`config.mk`:
```
export PLATFORM = ihp-sg13g2
export DESIGN_NAME = demux_lanes_flat
export DESIGN_NICKNAME = d
export VERILOG_FILES = /design/src/rtl/demux_lanes_if.sv /design/src/rtl/demux_lanes.sv /design/src/flat_wrapper.sv
export SDC_FILE = /design/constraint.sdc
export NUM_CORES = 1
export LEC_CHECK = 0
export BUFFER_PORTS_ARGS = -buffer_cell sg13g2_buf_4
export CORE_MARGIN = 20
export CORE_UTILIZATION = 45
export CTS_CLUSTER_DIAMETER = 60
export CTS_CLUSTER_SIZE = 4
export DETAILED_ROUTE_END_ITERATION = 8
export PLACE_DENSITY_LB_ADDON = 0.05
export SLEW_MARGIN = 30
export SYNTH_ARGS = -nofsm -noshare
export SYNTH_HDL_FRONTEND = slang
export SYNTH_SLANG_ARGS = --single-unit
export TNS_END_PERCENT = 50
```
`constraint.sdc`:
```
create_clock -name clk -period 0.9 [get_ports clk]
set_input_delay 0.045 -clock clk [delete_from_list [all_inputs] [get_ports clk]]
set_output_delay 0.045 -clock clk [all_outputs]
set_load 0.01 [all_outputs]
```
`src/rtl/demux_lanes_if.sv`:
```
`default_nettype none
// ============================================================================
// Module      : demux_lanes_if
// Description : Bus bundle for the lane demultiplexer. Carries the
//               interleaved input stream and the two de-interleaved lanes.
// Revision    : 1.0 - initial release
// ============================================================================
interface demux_lanes_if #(
    parameter int WIDTH = 8
);
    logic [WIDTH-1:0] data_in;
    logic             valid_in;
    logic [WIDTH-1:0] data_out_0;
    logic             valid_out_0;
    logic [WIDTH-1:0] data_out_1;
    logic             valid_out_1;
    logic             active;

    // Stream source / lane consumer side
    modport master (
        output data_in,
        output valid_in,
        input  data_out_0,
        input  valid_out_0,
        input  data_out_1,
        input  valid_out_1,
        input  active
    );

    // Demultiplexer side
    modport slave (
        input  data_in,
        input  valid_in,
        output data_out_0,
        output valid_out_0,
        output data_out_1,
        output valid_out_1,
        output active
    );
endinterface : demux_lanes_if
`default_nettype wire

```
`src/rtl/demux_lanes.sv`:
```
`default_nettype none
// ============================================================================
// Module      : demux_lanes
// Description : Splits a time-interleaved word stream on the fast clock into
//               two parallel lanes that update together once per slot pair.
//               Aligns lane 0 to the first valid word and re-aligns after a
//               run of IDLE_PAIRS fully-empty pairs.
// Revision    : 1.0 - initial release
// ============================================================================
module demux_lanes #(
    parameter int WIDTH      = 8,
    parameter int IDLE_PAIRS = 4
) (
    input  wire logic      clk,
    input  wire logic      reset,
    demux_lanes_if.slave   bus
);

    // Counter value on which one more empty pair forces a resync
    localparam logic [7:0] c_IDLE_LAST = 8'(IDLE_PAIRS - 1);

    typedef enum logic [0:0] {
        S_IDLE   = 1'b0,
        S_ACTIVE = 1'b1
    } state_t;

    state_t           r_state;
    state_t           w_state_nxt;

    logic [WIDTH-1:0] r_hold_d0;
    logic             r_hold_v0;
    logic             r_sel;
    logic [7:0]       r_idle_cnt;
    logic [WIDTH-1:0] r_data_out_0;
    logic             r_valid_out_0;
    logic [WIDTH-1:0] r_data_out_1;
    logic             r_valid_out_1;
    logic             r_active;

    logic [WIDTH-1:0] w_hold_d0_nxt;
    logic             w_hold_v0_nxt;
    logic             w_sel_nxt;
    logic [7:0]       w_idle_cnt_nxt;
    logic [WIDTH-1:0] w_data_out_0_nxt;
    logic             w_valid_out_0_nxt;
    logic [WIDTH-1:0] w_data_out_1_nxt;
    logic             w_valid_out_1_nxt;
    logic             w_active_nxt;
    logic             w_pair_empty;

    // A pair is empty when neither the held lane 0 word nor the current
    // lane 1 word is valid; only meaningful on the pair-completion edge.
    assign w_pair_empty = ~r_hold_v0 & ~bus.valid_in;

    // FSM state register
    always_ff @(posedge clk or posedge reset) begin
        if (reset) begin
            r_state <= S_IDLE;
        end else begin
            r_state <= w_state_nxt;
        end
    end

    // Next-state and next-value logic for the FSM and lane datapath
    always_comb begin
        w_state_nxt       = r_state;
        w_hold_d0_nxt     = r_hold_d0;
        w_hold_v0_nxt     = r_hold_v0;
        w_sel_nxt         = r_sel;
        w_idle_cnt_nxt    = r_idle_cnt;
        w_data_out_0_nxt  = r_data_out_0;
        w_valid_out_0_nxt = r_valid_out_0;
        w_data_out_1_nxt  = r_data_out_1;
        w_valid_out_1_nxt = r_valid_out_1;
        w_active_nxt      = r_active;

        case (r_state)
            S_IDLE: begin
                // First valid word after reset/resync is always lane 0
                w_sel_nxt = 1'b0;
                if (bus.valid_in) begin
                    w_hold_d0_nxt  = bus.data_in;
                    w_hold_v0_nxt  = 1'b1;
                    w_sel_nxt      = 1'b1;
                    w_idle_cnt_nxt = 8'd0;
                    w_state_nxt    = S_ACTIVE;
                    w_active_nxt   = 1'b1;
                end
            end

            S_ACTIVE: begin
                w_sel_nxt = ~r_sel;
                if (!r_sel) begin
                    // Lane 0 slot: capture into the holding register
                    w_hold_d0_nxt = bus.data_in;
                    w_hold_v0_nxt = bus.valid_in;
                end else begin
                    // Pair completion: publish both lanes together; data
                    // is only replaced where its lane is valid.
                    w_valid_out_0_nxt = r_hold_v0;
                    if (r_hold_v0) begin
                        w_data_out_0_nxt = r_hold_d0;
                    end
                    w_valid_out_1_nxt = bus.valid_in;
                    if (bus.valid_in) begin
                        w_data_out_1_nxt = bus.data_in;
                    end

                    if (w_pair_empty) begin
                        if (r_idle_cnt == c_IDLE_LAST) begin
                            w_state_nxt    = S_IDLE;
                            w_active_nxt   = 1'b0;
                            w_sel_nxt      = 1'b0;
                            w_idle_cnt_nxt = 8'd0;
                        end else begin
                            w_idle_cnt_nxt = r_idle_cnt + 8'd1;
                        end
                    end else begin
                        w_idle_cnt_nxt = 8'd0;
                    end
                end
            end

            default: begin
                w_state_nxt = S_IDLE;
            end
        endcase
    end

    // Datapath and output registers
    always_ff @(posedge clk or posedge reset) begin
        if (reset) begin
            r_hold_d0     <= '0;
            r_hold_v0     <= 1'b0;
            r_sel         <= 1'b0;
            r_idle_cnt    <= 8'd0;
            r_data_out_0  <= '0;
            r_valid_out_0 <= 1'b0;
            r_data_out_1  <= '0;
            r_valid_out_1 <= 1'b0;
            r_active      <= 1'b0;
        end else begin
            r_hold_d0     <= w_hold_d0_nxt;
            r_hold_v0     <= w_hold_v0_nxt;
            r_sel         <= w_sel_nxt;
            r_idle_cnt    <= w_idle_cnt_nxt;
            r_data_out_0  <= w_data_out_0_nxt;
            r_valid_out_0 <= w_valid_out_0_nxt;
            r_data_out_1  <= w_data_out_1_nxt;
            r_valid_out_1 <= w_valid_out_1_nxt;
            r_active      <= w_active_nxt;
        end
    end

    assign bus.data_out_0  = r_data_out_0;
    assign bus.valid_out_0 = r_valid_out_0;
    assign bus.data_out_1  = r_data_out_1;
    assign bus.valid_out_1 = r_valid_out_1;
    assign bus.active      = r_active;

endmodule : demux_lanes
`default_nettype wire

```
`src/flat_wrapper.sv`:
```
// flat-port wrapper written by rule: the top's interface ports become plain ports
module demux_lanes_flat 
#(
    parameter int WIDTH      = 8,
    parameter int IDLE_PAIRS = 4
)
  (clk, reset, bus_data_in, bus_valid_in, bus_data_out_0, bus_valid_out_0, bus_data_out_1, bus_valid_out_1, bus_active);
  demux_lanes_if #(.WIDTH(WIDTH)) bus_i ();
  input  wire logic clk;
  input  wire logic reset;
  input wire logic [$bits(bus_i.data_in)-1:0] bus_data_in;
  input wire logic [$bits(bus_i.valid_in)-1:0] bus_valid_in;
  output wire logic [$bits(bus_i.data_out_0)-1:0] bus_data_out_0;
  output wire logic [$bits(bus_i.valid_out_0)-1:0] bus_valid_out_0;
  output wire logic [$bits(bus_i.data_out_1)-1:0] bus_data_out_1;
  output wire logic [$bits(bus_i.valid_out_1)-1:0] bus_valid_out_1;
  output wire logic [$bits(bus_i.active)-1:0] bus_active;
  assign bus_i.data_in = bus_data_in;
  assign bus_i.valid_in = bus_valid_in;
  assign bus_data_out_0 = bus_i.data_out_0;
  assign bus_valid_out_0 = bus_i.valid_out_0;
  assign bus_data_out_1 = bus_i.data_out_1;
  assign bus_valid_out_1 = bus_i.valid_out_1;
  assign bus_active = bus_i.active;
  demux_lanes #(.WIDTH(WIDTH), .IDLE_PAIRS(IDLE_PAIRS)) u_core (.clk(clk), .reset(reset), .bus(bus_i));
endmodule
```
`ihp-sg13g2_excerpts/config.mk`:
```
# Some lines of ihp-sg13g2/config.mk
# A value set with ?= is a default, which the design's own settings replace.
export DONT_USE_CELLS += \
sg13g2_lgcp_1 \
sg13g2_sighold \
sg13g2_slgcp_1 \
sg13g2_dfrbp_2
export IO_PLACER_V ?= Metal2
export IO_PLACER_H ?= Metal3
export CORE_MARGIN ?= 17.5
export PLACE_DENSITY ?= 0.65
export MIN_ROUTING_LAYER    ?= Metal2
export MAX_ROUTING_LAYER    ?= Metal5
```
`ihp-sg13g2_excerpts/tech.lef`:
```
# Some lines of ihp-sg13g2/lef/sg13g2_tech.lef
LAYER Metal2
  TYPE ROUTING ;
  DIRECTION VERTICAL ;
  PITCH 0.48 ;
  WIDTH 0.20 ;
END Metal2
LAYER Metal3
  TYPE ROUTING ;
  DIRECTION HORIZONTAL ;
  PITCH 0.42 ;
  WIDTH 0.20 ;
END Metal3
LAYER Metal4
  TYPE ROUTING ;
  DIRECTION VERTICAL ;
  PITCH 0.48 ;
  WIDTH 0.20 ;
END Metal4
LAYER Metal5
  TYPE ROUTING ;
  DIRECTION HORIZONTAL ;
  PITCH 0.42 ;
  WIDTH 0.20 ;
END Metal5
# Some lines of ihp-sg13g2/lef/sg13g2_stdcell.lef
SITE CoreSite
  CLASS CORE ;
  SIZE 0.48 BY 3.78 ;
END CoreSite
```
`ihp-sg13g2_excerpts/setRC.tcl`:
```
# Some lines of ihp-sg13g2/setRC.tcl
# kohm/um and pF/um, for estimates until the routed wires are extracted.
set_layer_rc -layer Metal2 -resistance 2.53519E-03 -capacitance 1.69121E-04
set_layer_rc -layer Metal3 -resistance 1.54329E-03 -capacitance 1.82832E-04
set_layer_rc -layer Metal4 -resistance 6.31424E-04 -capacitance 1.66454E-04
set_layer_rc -layer Metal5 -resistance 6.84051E-04 -capacitance 8.57431E-05
set_wire_rc -signal -resistance 2.07259E-03 -capacitance 1.73072E-04
set_wire_rc -clock -resistance 2.48603E-03 -capacitance 1.44812E-04
```
`ihp-sg13g2_excerpts/cells.lib`:
```
/* Parts of the Liberty data used for synthesis and timing (excerpt, values as in the source).
   Cells: for some kinds of gate, the type with the most total area after synthesis of the first
   run. Some cells of the worst setup path after synthesis of the first run are included. Delay
   tables are given for some arcs of that path, cut to the rows and columns near its slews and
   loads. Where several tables fit an arc's edges, the slowest sets its delay; tables that set no
   delay on this path are left out. Everything else is left out. */
/* ihp-sg13g2/lib/sg13g2_stdcell_typ_1p20V_25C.lib */
library (sg13g2_stdcell_typ_1p20V_25C) {
  delay_model : table_lookup;
  capacitive_load_unit (1,pf);
  leakage_power_unit : "1pW";
  time_unit : "1ns";
  voltage_unit : "1V";
  input_threshold_pct_fall : 50;
  input_threshold_pct_rise : 50;
  nom_temperature : 25;
  nom_voltage : 1.2;
  output_threshold_pct_fall : 50;
  output_threshold_pct_rise : 50;
  slew_lower_threshold_pct_fall : 20;
  slew_lower_threshold_pct_rise : 20;
  slew_upper_threshold_pct_fall : 80;
  slew_upper_threshold_pct_rise : 80;
  operating_conditions (sg13g2_stdcell_typ_1p20V_25C) {
    process : 1;
    temperature : 25;
    voltage : 1.2;
  }
  lu_table_template (TIMING_DELAY_7x7ds1) {
    variable_1 : input_net_transition;
    variable_2 : total_output_net_capacitance;
  }
  cell (sg13g2_a21oi_1) {
    area : 9.072;
    cell_leakage_power : 114.477;
    pin (Y) {
      direction : "output";
      function : "!((A1*A2)+B1)";
    }
    pin (A1) {
      direction : "input";
      capacitance : 0.00301392;
      rise_capacitance : 0.00298592;
      fall_capacitance : 0.00304192;
    }
    pin (A2) {
      direction : "input";
      capacitance : 0.00304949;
      rise_capacitance : 0.00309582;
      fall_capacitance : 0.00300316;
    }
    pin (B1) {
      direction : "input";
      capacitance : 0.00287829;
      rise_capacitance : 0.0029488;
      fall_capacitance : 0.00280779;
    }
  }
  cell (sg13g2_buf_8) {
    area : 23.5872;
    pin (X) {
      direction : "output";
      function : "A";
      timing () {
        related_pin : "A";
        timing_sense : positive_unate;
        timing_type : combinational;
        cell_fall (TIMING_DELAY_7x7ds1) {
          index_1 ("0.0186, 0.0966");
          index_2 ("0.001, 0.1872");
          values ( \
            "0.0630408, 0.128584", \
            "0.100198, 0.166951" \
          );
        }
      }
    }
    pin (A) {
      direction : "input";
      capacitance : 0.00856578;
      rise_capacitance : 0.00870885;
      fall_capacitance : 0.00842272;
    }
  }
  cell (sg13g2_dfrbpq_1) {
    area : 48.9888;
    cell_leakage_power : 510.516;
    pin (Q) {
      direction : "output";
      function : "IQ";
      timing () {
        related_pin : "CLK";
        timing_sense : non_unate;
        timing_type : rising_edge;
        cell_fall (TIMING_DELAY_7x7ds1) {
          index_1 ("0.0186, 0.0966, 0.174");
          index_2 ("0.001, 0.0234, 0.039");
          values ( \
            "0.154285, 0.209118, 0.243731", \
            "0.191894, 0.246853, 0.281603", \
            "0.217177, 0.272107, 0.306819" \
          );
        }
      }
    }
    pin (CLK) {
      direction : "input";
      capacitance : 0.00276968;
      rise_capacitance : 0.00296935;
      fall_capacitance : 0.00253673;
    }
    pin (D) {
      direction : "input";
      capacitance : 0.00141962;
      rise_capacitance : 0.00140953;
      fall_capacitance : 0.00142972;
    }
    pin (RESET_B) {
      direction : "input";
      capacitance : 0.00508666;
      rise_capacitance : 0.00509659;
      fall_capacitance : 0.00507838;
    }
    ff (IQ,IQN) {
      clear : "RESET_B'";
      clocked_on : "CLK";
      next_state : "D";
    }
  }
  cell (sg13g2_mux2_1) {
    area : 18.144;
    cell_leakage_power : 246.339;
    pin (X) {
      direction : "output";
      function : "(!S*A0)+(S*A1)";
      timing () {
        related_pin : "S";
        timing_sense : negative_unate;
        timing_type : combinational;
        when : "(A0 * !A1)";
        cell_fall (TIMING_DELAY_7x7ds1) {
          index_1 ("0.0186, 0.0966, 0.174");
          index_2 ("0.001, 0.0234");
          values ( \
            "0.138607, 0.204684", \
            "0.171992, 0.237997", \
            "0.193266, 0.259153" \
          );
        }
      }
    }
    pin (A0) {
      direction : "input";
      capacitance : 0.00278055;
      rise_capacitance : 0.00282301;
      fall_capacitance : 0.00273808;
    }
    pin (A1) {
      direction : "input";
      capacitance : 0.00288461;
      rise_capacitance : 0.0029269;
      fall_capacitance : 0.00284232;
    }
    pin (S) {
      direction : "input";
      capacitance : 0.00505031;
      rise_capacitance : 0.00509659;
      fall_capacitance : 0.00500403;
    }
  }
  cell (sg13g2_mux2_2) {
    area : 19.9584;
    pin (X) {
      direction : "output";
      function : "(!S*A0)+(S*A1)";
      timing () {
        related_pin : "S";
        timing_sense : negative_unate;
        timing_type : combinational;
        when : "(A0 * !A1)";
        cell_rise (TIMING_DELAY_7x7ds1) {
          index_1 ("0.0186, 0.0966");
          index_2 ("0.001, 0.0468, 0.078");
          values ( \
            "0.127595, 0.205286, 0.249364", \
            "0.161034, 0.238787, 0.282912" \
          );
        }
      }
    }
    pin (A0) {
      direction : "input";
      capacitance : 0.00277208;
      rise_capacitance : 0.00281155;
      fall_capacitance : 0.0027326;
    }
    pin (A1) {
      direction : "input";
      capacitance : 0.00287527;
      rise_capacitance : 0.00291488;
      fall_capacitance : 0.00283566;
    }
    pin (S) {
      direction : "input";
      capacitance : 0.00504218;
      rise_capacitance : 0.0050886;
      fall_capacitance : 0.00499575;
    }
  }
  cell (sg13g2_nand2_1) {
    area : 7.2576;
    cell_leakage_power : 81.2456;
    pin (Y) {
      direction : "output";
      function : "!(A*B)";
    }
    pin (A) {
      direction : "input";
      capacitance : 0.00288593;
      rise_capacitance : 0.00292764;
      fall_capacitance : 0.00284422;
    }
    pin (B) {
      direction : "input";
      capacitance : 0.00297812;
      rise_capacitance : 0.00309603;
      fall_capacitance : 0.0028602;
    }
  }
  cell (sg13g2_nand3_1) {
    area : 9.072;
    pin (Y) {
      direction : "output";
      function : "!(A*B*C)";
      timing () {
        related_pin : "A";
        timing_sense : negative_unate;
        timing_type : combinational;
        cell_fall (TIMING_DELAY_7x7ds1) {
          index_1 ("0.0186, 0.0966");
          index_2 ("0.001, 0.0234");
          values ( \
            "0.0439296, 0.180243", \
            "0.0694206, 0.217081" \
          );
        }
      }
    }
    pin (A) {
      direction : "input";
      capacitance : 0.00287977;
      rise_capacitance : 0.00291574;
      fall_capacitance : 0.0028438;
    }
    pin (B) {
      direction : "input";
      capacitance : 0.00300949;
      rise_capacitance : 0.00311491;
      fall_capacitance : 0.00290407;
    }
    pin (C) {
      direction : "input";
      capacitance : 0.00297917;
      rise_capacitance : 0.00310025;
      fall_capacitance : 0.00285809;
    }
  }
  cell (sg13g2_nor2_1) {
    area : 7.2576;
    cell_leakage_power : 82.9235;
    pin (Y) {
      direction : "output";
      function : "!(A+B)";
    }
    pin (A) {
      direction : "input";
      capacitance : 0.00304068;
      rise_capacitance : 0.00301218;
      fall_capacitance : 0.00306918;
    }
    pin (B) {
      direction : "input";
      capacitance : 0.00291906;
      rise_capacitance : 0.00299277;
      fall_capacitance : 0.00284534;
    }
  }
  cell (sg13g2_nor2_2) {
    area : 10.8864;
    pin (Y) {
      direction : "output";
      function : "!(A+B)";
      timing () {
        related_pin : "A";
        timing_sense : negative_unate;
        timing_type : combinational;
        cell_rise (TIMING_DELAY_7x7ds1) {
          index_1 ("0.0966, 0.174");
          index_2 ("0.001, 0.0234, 0.039");
          values ( \
            "0.0627281, 0.136898, 0.183051", \
            "0.0745904, 0.16073, 0.209575" \
          );
        }
      }
    }
    pin (A) {
      direction : "input";
      capacitance : 0.00580332;
      rise_capacitance : 0.0057576;
      fall_capacitance : 0.00584904;
    }
    pin (B) {
      direction : "input";
      capacitance : 0.00560432;
      rise_capacitance : 0.00575112;
      fall_capacitance : 0.00545751;
    }
  }
}
```
The excerpt's cells in the synthesized netlist of the first run
Cells by type: dfrbpq_1 (number 38, area of all instances 1861.6 um^2); mux2_1 (number 25, area of all instances 453.6 um^2); nand2_1 (number 10, area of all instances 72.6 um^2); nor2_1 (number 10, area of all instances 72.6 um^2); a21oi_1 (number 7, area of all instances 63.5 um^2); buf_8 (number 2, area of all instances 47.2 um^2); nand3_1 (number 4, area of all instances 36.3 um^2); mux2_2 (number 1, area of all instances 20.0 um^2); nor2_2 (number 1, area of all instances 10.9 um^2); types not in the excerpt (13) (number 30, area of all instances 301.2 um^2); total (number 128, area of all instances 2939.3 um^2).

Cell delays on the worst setup path before layout of the first run
OpenSTA, ideal clock, no wires.

Kind: reg2reg. Launch clock arrival: 0.0000 ns.

Arcs: dfrbpq_1 (pins CLK to Q, edge in and out rise to fall, slew at the input 0.0000 ns, fanout 1, output load 0.0084 pF, cell delay 0.1635 ns); buf_8 (pins A to X, edge in and out fall to fall, slew at the input 0.0358 ns, fanout 9, output load 0.0276 pF, cell delay 0.0806 ns); mux2_2 (pins S to X, edge in and out fall to rise, slew at the input 0.0264 ns, fanout 6, output load 0.0185 pF, cell delay 0.1606 ns); nand3_1 (pins A to Y, edge in and out rise to fall, slew at the input 0.0596 ns, fanout 2, output load 0.0109 pF, cell delay 0.1202 ns); nor2_2 (pins A to Y, edge in and out fall to rise, slew at the input 0.1170 ns, fanout 1, output load 0.0051 pF, cell delay 0.0800 ns); mux2_1 (pins S to X, edge in and out rise to fall, slew at the input 0.0492 ns, fanout 1, output load 0.0014 pF, cell delay 0.1530 ns).

Arrival: 0.7579 ns. Data required time: 0.7782 ns. Slack: 0.0203 ns.

==> metrics.csv, run 1 <==
stage,metric,value,unit
min_path,holdPathStages,2,
worst_setup_path,crit_path_max_fanout,6,
worst_setup_path,timing.rr.end,u_core.r_idle_cnt[7],
floorplan,die_h,121,um
grt,gr-usage-all-layers,4.93,%
sta,finalSetupViolations,0,
yosys,syn_avg_cell_area,23.0,um^2
yosys,postSynthCellCount,128,
power_and_ir_drop,powerDensity,1620,nW/um^2
power_and_ir_drop,ir_drop,0.0183,V
yosys,netlist_area,2940,um^2
worst_setup_path,crit_type,reg2reg,
sta,clock.fmax,1130,MHz
grt,grt_pass1_wl,7.58,mm
sta,tightest_slew,0.233,ns
worst_setup_path,worst_setup_path_start_kind,flip-flop,
routing,wl,4.83,mm
worst_setup_path,r2r_slack,0.02,ns
floorplan,initial_core_util,48.2,%
place,placed_cells,178,
routing,route.metal4.wl,11,um
clocking,root_buffer,buf_4,
place,place.gp.congestion,0.505,
yosys,seq_area_frac_synth,63.3,%
sta,period_needed,0.882,ns
sta,fin_skew,0.00382,ns
final_layout,filler_cell_count,312,
sta,hold_violations,0,
sta,drv_fanout,0,
min_path,min_from,bus_data_in[3],
min_path,whs_endpoint,u_core.bus.data_out_1[3],
routing,drt-pass1-iter-count,3,
worst_setup_path,ff2ff_path_depth,4,
final_layout,fin_cells,195,
final_layout,drive_gt1_share,25.6,%
yosys,yosys-top-cells-area,"dfrbpq_1 (63%), mux2_1 (15%), nand2_1 (2.5%), nor2_1 (2.5%), a21oi_1 (2.2%)",
sta,slew_headroom,90.7,%
floorplan,ioPinCount,30,
routing,metal3WireLength,2.33,mm
routing,detail_route.iter0.violations,19,
clocking,cts_tree,built,
yosys,synth_cell_types,22,
floorplan,fp-row-count,20,
floorplan,fp.coreArea,6100,um^2
yosys,synth_comb_area_leader,multiplexers,
final_layout,nNetsFinal,206,
power_and_ir_drop,power,0.00603,W
worst_setup_path,crit_path_end_kind,flip-flop,
yosys,synth_seq_cells,38,
routing,viasPerCell,5.73,
clocking,cts_made_buffers,9,
routing,avgRoutedWirePerCell,24.8,um
place,placed_area,3480,um^2
final_layout,diodes,0,
clocking,htree_levels,3,
yosys,synth_top_area_share,63.3,%
routing,vias,1118,
grt,antenna_found_initial,0,
yosys,synth_compound_area_share,4.14,%
yosys,yosys.area_share.simple,11.1,%
clocking,clk_pin_slew,0.04,ns
min_path,hold_class,in2reg,
worst_setup_path,arrival,0.99,ns
yosys,synth_xor_area_share,1.98,%
floorplan,die_area,14600,um^2
routing,drcViolationCount,0,
routing,wl_metal2,2.49,mm
floorplan,tap-cell-count,0,
place,hpwl,3.63,mm
clocking,cts_buffer_depth,2,
floorplan,die_w,121,um
sta,rsz0062_at_grt,yes,
outcome,status,finished clean,
worst_setup_path,crit_required,1.01,ns
routing,ant_nets,0,
place,port_buffers,29,
yosys,yosys_warnings,1,
final_layout,postLayoutCellArea,3720,um^2
yosys,synthMuxAreaShare,16.1,%
clocking,clk_latency,0.23,ns
sta,min_period_over_period,98.0,%
grt,grt_max_degree,9,
grt,grt_pass1_vias,1258,
final_layout,syn2layout_area_growth,26.7,%
power_and_ir_drop,leakagePower,174,nW
clocking,cts.sinks,38,
yosys,synth_fp_nets,139,
sta,maxSlewViolCount,0,
flow_run,max_cap_violations,0,
final_layout,final_core_util,61.1,%
worst_setup_path,timing.rr.start,u_core.r_state,
grt,grt_overflow_total,0,
yosys,yosysTopAreaCell,dfrbpq_1,
-- worst max-delay path by stage --
stage / startpoint / end / slack [ns] / cells after the start
2_1_floorplan: u_core.r_state / u_core.r_idle_cnt[7] / 0.02 / 5
4_1_cts: u_core.r_state / u_core.r_idle_cnt[4] / 0.003 / 5
3_5_place_dp: u_core.r_sel / u_core.r_idle_cnt[4] / -0.02 / 5
5_1_grt: u_core.r_state / u_core.r_idle_cnt[4] / -0.04 / 5
3_3_place_gp: u_core.r_sel / u_core.r_idle_cnt[4] / 0.02 / 5
6_report: u_core.r_state / u_core.r_idle_cnt[7] / 0.02 / 4
-- logic make-up (layout without fill, tap and decap cells) --
family / Yosys count / in the layout
DFF: 38 / 38
and+or+nand+nor: 38 / 38
muxes: 26 / 26
AOI/OAI and AO/OA: 13 / 13
buffers and inverters: 9 / 76
xor gates and xnor gates: 4 / 4
-- placed cells by master (no fill, tap or decap), types with 4 or more instances in the layout --
master         count
dlygate4sd3_1      4
nor2_1            10
nand3_1            4
buf_2              4
a21oi_1            7
inv_1              5
nand2_1           10
xor2_1             4
buf_1             23
nor2b_1            4
buf_4             38
dfrbpq_1          35
o21ai_1            5
mux2_1            25
-- Yosys cell counts --
library cell,instances
and3_1,1
nand4_1,1
a21oi_1,7
a21o_1,1
nor2_1,10
nor2b_1,4
nor4_1,3
and2_1,2
nand2_1,10
buf_4,1
or4_1,1
nand3_1,4
nor3_1,1
o21ai_1,5
buf_8,2
inv_1,4
nor2_2,1
mux2_1,25
dfrbpq_1,38
buf_1,2
mux2_2,1
xor2_1,4
-- metal layers --
metal / part of all wire [%] / GRT usage (%) / up-vias
Metal5: 0 / 0 / -
Metal4: 0.23 / 0 / 0
Metal3: 48 / 8.83 / 4
Metal2: 52 / 11.1 / 508
Metal1: - / - / 606
-- stage by stage --
step	setup slack [ns]	TNS [ns]	hold slack [ns]
3_5_place_dp	-0.0225	-0.0225	0.245
2_1_floorplan	0.0203	0	0.174
6_report	0.0178	0	0.0135
5_1_grt	-0.0368	-0.0816	0.000384
3_3_place_gp	0.0180	0	0.242
4_1_cts	0.00264	0	0.00328
-- where the power goes --
part | switching, W | internal (W) | total (W)
Sequential | 0.000264 | 0.00325 | 0.00351
Clock | 0.000374 | 0.000372 | 0.000746
Combinational | 0.000668 | 0.00110 | 0.00177
Total | 0.00131 | 0.00472 | 0.00603
-- repair_timing --
item / in CTS / in global routing
resized for setup: 3 / 4
setup buffers: 0 / 2
pin swaps: 0 / 3
endpoints found under the setup margin: 6 / 8
hold buffers: 0 / 4
hold endpoints to repair: 0 / 6
-- state kept, by name (all words and copies together), names as in the netlist --
register and count:
u_core.r_sel 1, u_core.r_idle_cnt 8, u_core.r_state 1, u_core.bus.valid_out_0 1, u_core.bus.data_out_0 8, u_core.bus.active 1, u_core.bus.valid_out_1 1, u_core.bus.data_out_1 8
u_core.r_hold_d0 8, u_core.r_hold_v0 1
-- cell type report --
class                      instances  area, um^2  area share (%)
inverter                           4        23.6           0.633
timing repair buffer              61         713            19.1
sequential                        38        1870            50.1
multi-input combinational         81         980            26.3
clock buffer                       9         131            3.51
clock inverter                     2        10.9           0.292
-- critical path, stage by stage (launching register included) --
cell and delay [ns]:
dfrbpq_2 0.21, mux2_2 0.18, nand3_1 0.14, nor2_2 0.08, mux2_1 0.16
Power figures use the tool's default switching activity.
==> run 2: changes to the inputs <==
--- a/config.mk
+++ b/config.mk
@@ -5,6 +5,8 @@
 export SDC_FILE = /design/constraint.sdc
 export NUM_CORES = 1
 export LEC_CHECK = 0
+export ABC_AREA = 1
+export ABC_CLOCK_PERIOD_IN_PS = 900
 export BUFFER_PORTS_ARGS = -buffer_cell sg13g2_buf_4
 export CORE_MARGIN = 20
 export CORE_UTILIZATION = 45
==> run 2 against run 1 <==
  * Clock skew barely moved
  * Synthesized cell count rose by 24%
  * Via count rose by 7.1%
  * Cell count rose by 12%
  * Global-route usage rose by 0.12 points
  * Worst setup slack improved by 0.028 ns
  * Critical path type unchanged
  * First-iteration DRC count rose by 47%
  * Final area fell by 1.6%
  * Sequential share of layout area rose by 0.79 points
  * Non-clock buffer count fell by 9
  * Critical endpoint is now u_core.r_hold_d0[6]
  * Fmax rose by 3.3%
==> metrics.csv, run 2 <==
stage,metric,value,unit,change
yosys,seq_area_frac_synth,63.8,%,+0.51 points
min_path,holdPathStages,3,,+1
routing,drcViolationCount,0,,unchanged
yosys,yosysTopAreaCell,dfrbpq_1,,
clocking,cts_buffer_depth,2,,unchanged
floorplan,die_area,14500,um^2,-0.54%
clocking,cts.sinks,38,,unchanged
routing,drt-pass1-iter-count,4,,+1
power_and_ir_drop,power_frac_comb,28.4,%,-1.0 points
worst_setup_path,crit_path_max_fanout,8,,+2
sta,tightest_slew,0.223,ns,-0.00969 ns
grt,gr-usage-all-layers,5.05,%,+0.12 points
sta,min_period_over_period,94.9,%,-3.1 points
final_layout,drive_gt1_share,29.8,%,+4.2 points
worst_setup_path,crit_path_end_kind,flip-flop,,
sta,slew_headroom,91.1,%,+0.39 points
routing,wl_metal2,2.63,mm,+5.3%
final_layout,final_core_util,60.5,%,-0.59 points
power_and_ir_drop,leakagePower,172,nW,-1.2%
power_and_ir_drop,ir_drop,0.0117,V,-36%
floorplan,ioPinCount,30,,unchanged
routing,ant_nets,0,,unchanged
routing,metal3WireLength,2.25,mm,-3.1%
yosys,netlist_area,2920,um^2,-0.80%
sta,maxSlewViolCount,0,,unchanged
routing,detail_route.iter0.violations,28,,+9
sta,fin_skew,0.00429,ns,+0.000469 ns
power_and_ir_drop,switching_share,23.6,%,+2.0 points
clocking,clk_latency,0.22,ns,about the same
power_and_ir_drop,p_clk_share,12.5,%,about the same
floorplan,fp.coreArea,6060,um^2,-0.60%
yosys,synth_top_area_share,63.8,%,+0.51 points
routing,vias,1197,,+7.1%
floorplan,die_h,120,um,-0.27%
sta,setup_tns,0,ns,unchanged
clocking,cts_tree,built,,
yosys,postSynthCellCount,159,,+24%
final_layout,filler_cell_count,321,,+2.9%
yosys,yosys-top-cells-area,"dfrbpq_1 (64%), nand2_1 (8.0%), o21ai_1 (7.8%), mux2_1 (5.0%), inv_1 (4.1%)",,
grt,grt_pass1_vias,1359,,+8.0%
sta,hold-worst-slack,0.0163,ns,+0.00279 ns
worst_setup_path,r2r_slack,0.05,ns,+0.03 ns
yosys,yosys_warnings,1,,unchanged
grt,antenna_found_initial,0,,unchanged
min_path,hold_class,in2reg,,
routing,viasPerCell,5.49,,-4.2%
grt,grt_overflow_total,0,,unchanged
worst_setup_path,crit_type,reg2reg,,
yosys,synthTopCellsByCount,"dfrbpq_1 (38), nand2_1 (32), o21ai_1 (25)",,
final_layout,diodes,0,,unchanged
sta,hold_violations,0,,unchanged
power_and_ir_drop,powerDensity,1620,nW/um^2,-0.14%
place,hpwl,3.76,mm,+3.7%
sta,clock.fmax,1170,MHz,+3.3%
worst_setup_path,crit_required,0.99,ns,-0.02 ns
power_and_ir_drop,p_int,0.00452,W,-4.2%
power_and_ir_drop,p_switching,0.00140,W,+7.3%
clocking,htree_levels,3,,unchanged
final_layout,layout_commonest_cell,buf_4,,
sta,rsz0062_at_grt,yes,,
yosys,synth.most_common_cell,dfrbpq_1,,
outcome,status,finished clean,,
yosys,synth_cell_types,19,,-14%
final_layout,nNetsFinal,229,,+11%
yosys,synth_fp_nets,170,,+22%
place,place.gp.congestion,0.498,,-1.4%
clocking,cts_made_buffers,9,,unchanged
worst_setup_path,ff2ff_path_depth,6,,+2
place,port_buffers,29,,unchanged
yosys,synth_seq_cells,38,,unchanged
sta,period_needed,0.854,ns,-0.0281 ns
worst_setup_path,timing.rr.end,u_core.r_hold_d0[6],,
power_and_ir_drop,seqPwrFrac,59.0,%,+0.8 points
floorplan,initial_core_util,48.1,%,-0.10 points
floorplan,die_w,120,um,-0.27%
floorplan,fp-row-count,20,,unchanged
worst_setup_path,timing.rr.start,u_core.r_state,,
min_path,whs_endpoint,u_core.r_hold_d0[0],,
clocking,clk_pin_slew,0.04,ns,about the same
final_layout,syn2layout_area_growth,25.8,%,
worst_setup_path,worst_setup_path_start_kind,flip-flop,,
floorplan,tap-cell-count,0,,unchanged
clocking,root_buffer,buf_4,,
sta,drv_fanout,0,,unchanged
power_and_ir_drop,power,0.00592,W,-1.7%
routing,avgRoutedWirePerCell,22.7,um,-8.3%
yosys,synth_flop_cell,dfrbpq_1,,
yosys,syn_avg_cell_area,18.3,um^2,-20%
grt,grt_pass1_wl,7.93,mm,+4.6%
worst_setup_path,arrival,0.94,ns,-0.05 ns
grt,grt_max_degree,9,,unchanged
final_layout,final_cell_mix,"buf_4 (41), dfrbpq_1 (35), nand2_1 (31)",,
routing,route.metal4.wl,67,um,+510%
routing,wl,4.95,mm,+2.5%
sta,finalSetupViolations,0,,unchanged
min_path,min_from,bus_data_in[0],,
flow_run,max_cap_violations,0,,unchanged
## run 2: cell types whose count changed after synthesis, sizes merged, moves of 4 or more
cell | previous run | this run
xor2 | 4 | 0
inv | 4 | 23
a21oi | 7 | 3
nand2 | 10 | 39
mux2 | 26 | 8
o21ai | 5 | 25
## run 2: cell type report
class / instances / area, um^2 / share of cell area [%]
Multi-Input combinational cell: 94 / 894 / 24.4
Inverter: 23 / 129 / 3.51
Clock buffer: 9 / 131 / 3.56
Clock inverter: 2 / 10.9 / 0.297
Timing Repair Buffer: 52 / 635 / 17.3
Sequential cell: 38 / 1870 / 50.9
## run 2: repair_timing
item                       in CTS  in global routing
pin swaps                       0                  4
setup endpoints to repair       1                 29
gates resized for setup         1                 13
setup buffers                   0                 10
hold buffers                    0                  0
## run 2: power groups by stage
| stage | registers (W) | clock network, W | logic (W) |
|---|---|---|---|
| after floorplan | 0.00352 | 0 | 0.000819 |
| after global placement | 0.00351 | 0 | 0.00156 |
| after detailed placement | 0.00352 | 0 | 0.00159 |
| after CTS | 0.00350 | 0.000768 | 0.00160 |
| after global routing | 0.00355 | 0.000841 | 0.00188 |
| final | 0.00350 | 0.000743 | 0.00169 |
## run 2: worst max-delay path by stage
stage / startpoint / endpoint / slack [ns] / cells after the start
after floorplan: u_core.r_state / u_core.r_idle_cnt[5] / 0.10 / 7
after global placement: u_core.r_state / u_core.r_hold_d0[6] / 0.05 / 4
after detailed placement: u_core.r_state / u_core.bus.data_out_1[0] / 0.0007 / 5
after CTS: u_core.r_state / u_core.bus.data_out_1[0] / 0.004 / 5
after global routing: u_core.r_state / u_core.r_idle_cnt[5] / -0.04 / 9
final: u_core.r_state / u_core.r_hold_d0[6] / 0.05 / 6
## run 2: cells by family after synthesis
logic type             count (synthesis)  synth area share, %
flip-flops                            38                 63.8
AO/OA/AOI/OAI                         28                 8.71
XOR/XNOR                               1                0.498
AND/OR/NAND/NOR                       57                 16.0
buffers and inverters                 27                 5.97
multiplexers                           8                 4.98
## run 2: through the flow
step,worst slack [ns],instance area [um^2],std cells
6_report,0.0459,3670,218
5_1_grt,-0.0420,3670,218
4_1_cts,0.00408,3550,208
3_5_place_dp,0.000662,3410,197
3_3_place_gp,0.0526,3410,197
2_1_floorplan,0.105,2920,159
## run 2: metal layers
metal	vias to the layer above	part of all wire (%)	track usage (%)
Metal5	-	0.12	0
Metal3	18	45	8.46
Metal2	526	53	12.2
Metal4	2	1.4	0
Metal1	651	-	-
## run 2: worst max-delay path, stage by stage, from the launching register on
cell and delay [ns]:
dfrbpq_2 0.22, nand2_2 0.08, o21ai_1 0.07, buf_2 0.13, buf_4 0.12, nand2_1 0.06
o21ai_1 0.05
==> run 3: changes to the inputs <==
--- a/config.mk
+++ b/config.mk
@@ -8,6 +8,7 @@
 export ABC_AREA = 1
 export ABC_CLOCK_PERIOD_IN_PS = 900
 export BUFFER_PORTS_ARGS = -buffer_cell sg13g2_buf_4
+export CORE_ASPECT_RATIO = 1.1
 export CORE_MARGIN = 20
 export CORE_UTILIZATION = 45
 export CTS_CLUSTER_DIAMETER = 60
==> run 3 against run 2 <==
  * Cell count grew 1.8%
  * Total power shrank 0.45%
  * Core utilization grew 0.14 points
  * Flip-flop and latch count is the same
  * Critical path depth is the same
  * Fmax shrank 1.5%
  * Non-clock buffer count grew 4
  * Register-to-register slack is essentially flat
  * Final area grew 0.20%
  * Worst hold slack is essentially flat
  * Combinational power is essentially flat
  * Largest cell class unchanged
  * Largest power group unchanged
==> metrics.csv, run 3 (synthesis gave the netlist of run 2 again) <==
stage,metric,value,unit,change
sta,finalSetupViolations,0,,unchanged
power_and_ir_drop,ir_drop,0.0221,V,+88%
routing,wl,4.84,mm,-2.4%
routing,vias,1184,,-1.1%
worst_setup_path,arrival,0.96,ns,+0.02 ns
final_layout,drive_gt1_share,28.4,%,-1.4 points
worst_setup_path,crit_path_max_fanout,4,,-4
clocking,htree_levels,3,,unchanged
clocking,cts_buffer_depth,2,,unchanged
sta,clock.fmax,1150,MHz,-1.5%
worst_setup_path,crit_required,0.99,ns,about the same
routing,detail_route.iter0.violations,40,,+43%
min_path,holdPathStages,3,,unchanged
floorplan,tap-cell-count,0,,unchanged
flow_run,max_cap_violations,0,,unchanged
floorplan,die_area,14500,um^2,about the same
place,placed_area,3430,um^2,+0.53%
sta,hold-worst-slack,0.0160,ns,-0.000296 ns
outcome,status,finished clean,,
grt,grt_pass1_vias,1242,,-8.6%
sta,setup_tns,0,ns,unchanged
floorplan,fp-row-count,21,,+5.0%
sta,maxSlewViolCount,0,,unchanged
place,placed_cells,201,,+2.0%
clocking,root_buffer,buf_4,,
place,port_buffers,29,,unchanged
sta,hold_violations,0,,unchanged
routing,avgRoutedWirePerCell,21.8,um,-4.2%
power_and_ir_drop,powerDensity,1610,nW/um^2,-0.65%
grt,grt_pass1_wl,7.80,mm,-1.6%
min_path,hold_class,in2reg,,
worst_setup_path,worst_setup_path_start_kind,flip-flop,,
routing,viasPerCell,5.33,,-2.9%
min_path,min_from,bus_data_in[2],,
grt,antenna_found_initial,0,,unchanged
final_layout,layout_commonest_cell,buf_4,,
worst_setup_path,timing.rr.start,u_core.r_idle_cnt[0],,
routing,ant_nets,0,,unchanged
worst_setup_path,crit_type,reg2reg,,
final_layout,fin_cells,222,,+1.8%
final_layout,nNetsFinal,233,,+1.7%
routing,route.metal4.wl,15,um,-78%
grt,gr-usage-all-layers,4.95,%,-0.10 points
clocking,cts.sinks,38,,unchanged
floorplan,die_w,117,um,-3.1%
final_layout,postLayoutCellArea,3670,um^2,+0.20%
clocking,clk_latency,0.22,ns,about the same
worst_setup_path,ff2ff_path_depth,6,,unchanged
floorplan,die_h,124,um,+3.3%
place,place.gp.congestion,0.531,,+6.7%
final_layout,filler_cell_count,325,,+1.2%
worst_setup_path,crit_path_end_kind,flip-flop,,
floorplan,ioPinCount,30,,unchanged
floorplan,initial_core_util,48.1,%,about the same
clocking,cts_made_buffers,9,,unchanged
final_layout,syn2layout_area_growth,26.0,%,
routing,metal3WireLength,2.09,mm,-7.4%
sta,tightest_slew,0.238,ns,+0.0145 ns
sta,fin_skew,0.00256,ns,-0.00173 ns
grt,grt_max_degree,9,,unchanged
min_path,whs_endpoint,u_core.bus.data_out_1[2],,
power_and_ir_drop,leakagePower,171,nW,-0.28%
routing,drcViolationCount,0,,unchanged
grt,grt_overflow_total,0,,unchanged
worst_setup_path,r2r_slack,0.03,ns,about the same
sta,rsz0062_at_grt,yes,,
routing,wl_metal2,2.73,mm,+4.0%
place,hpwl,3.73,mm,-0.96%
sta,drv_fanout,0,,unchanged
final_layout,final_cell_mix,"buf_4 (41), dfrbpq_1 (35), nand2_1 (31)",,
clocking,cts_hold_buf,0,,unchanged
sta,min_period_over_period,96.3,%,+1.4 points
clocking,clk_pin_slew,0.04,ns,about the same
final_layout,diodes,0,,unchanged
floorplan,fp.coreArea,6060,um^2,about the same
sta,period_needed,0.867,ns,+0.0128 ns
routing,drt-pass1-iter-count,4,,unchanged
worst_setup_path,timing.rr.end,u_core.r_idle_cnt[6],,
sta,slew_headroom,90.5,%,-0.58 points
clocking,cts_tree,built,,
-- run 3: per-layer routing --
metal   vias to the layer above  share of wire [%]  global-route usage, %
Metal4                        0               0.31                      0
Metal2                      525                 57                   12.2
Metal1                      657                  -                      -
Metal5                        -                  0                      0
Metal3                        2                 43                   8.07
-- run 3: worst max-delay path, cell delays in order (launching register included) --
cell,delay (ns)
dfrbpq_2,0.19
nand2_2,0.08
nor2_2,0.10
nand2_2,0.07
nor2b_2,0.09
nand3_1,0.11
a21oi_1,0.11
-- run 3: repair_timing --
| action | 4_1_cts | 5_1_grt |
|---|---|---|
| endpoints found under the setup margin | 1 | 22 |
| hold endpoints to repair | 0 | 0 |
| pin swaps | 0 | 7 |
| gates resized for setup | 1 | 9 |
| setup buffers | 0 | 10 |
-- run 3: final cells by class --
type | count | area (um^2) | share of cell area [%]
clock buffer | 9 | 131 | 3.56
timing repair buffer | 56 | 650 | 17.7
clock inverter | 2 | 10.9 | 0.296
multi-input combinational | 94 | 887 | 24.1
inverter | 23 | 129 | 3.51
sequential | 38 | 1870 | 50.8
-- run 3: metrics by stage --
stage	power, W	setup WS, ns	util, %
after detailed placement	0.00512	0.00331	56.5
after global routing	0.00623	-0.0385	60.6
after global placement	0.00509	0.0575	56.5
after CTS	0.00586	0.0179	58.9
after floorplan	0.00434	0.105	-
final	0.00590	0.0331	60.6
-- run 3: worst max path at each step --
stage | startpoint | endpoint | slack (ns) | depth (start not counted)
3_3_place_gp | u_core.r_state | u_core.r_hold_d0[3] | 0.06 | 4
5_1_grt | u_core.r_idle_cnt[1] | u_core.r_idle_cnt[6] | -0.04 | 6
6_report | u_core.r_idle_cnt[0] | u_core.r_idle_cnt[6] | 0.03 | 6
4_1_cts | u_core.r_idle_cnt[1] | u_core.r_idle_cnt[6] | 0.02 | 6
2_1_floorplan | u_core.r_state | u_core.r_idle_cnt[5] | 0.10 | 7
3_5_place_dp | u_core.r_state | u_core.bus.data_out_1[1] | 0.003 | 5
-- run 3: report_power, final --
group          switching, W  internal [W]
combinational      0.000766      0.000903
sequential         0.000243       0.00325
clock              0.000367      0.000372
total               0.00138       0.00452
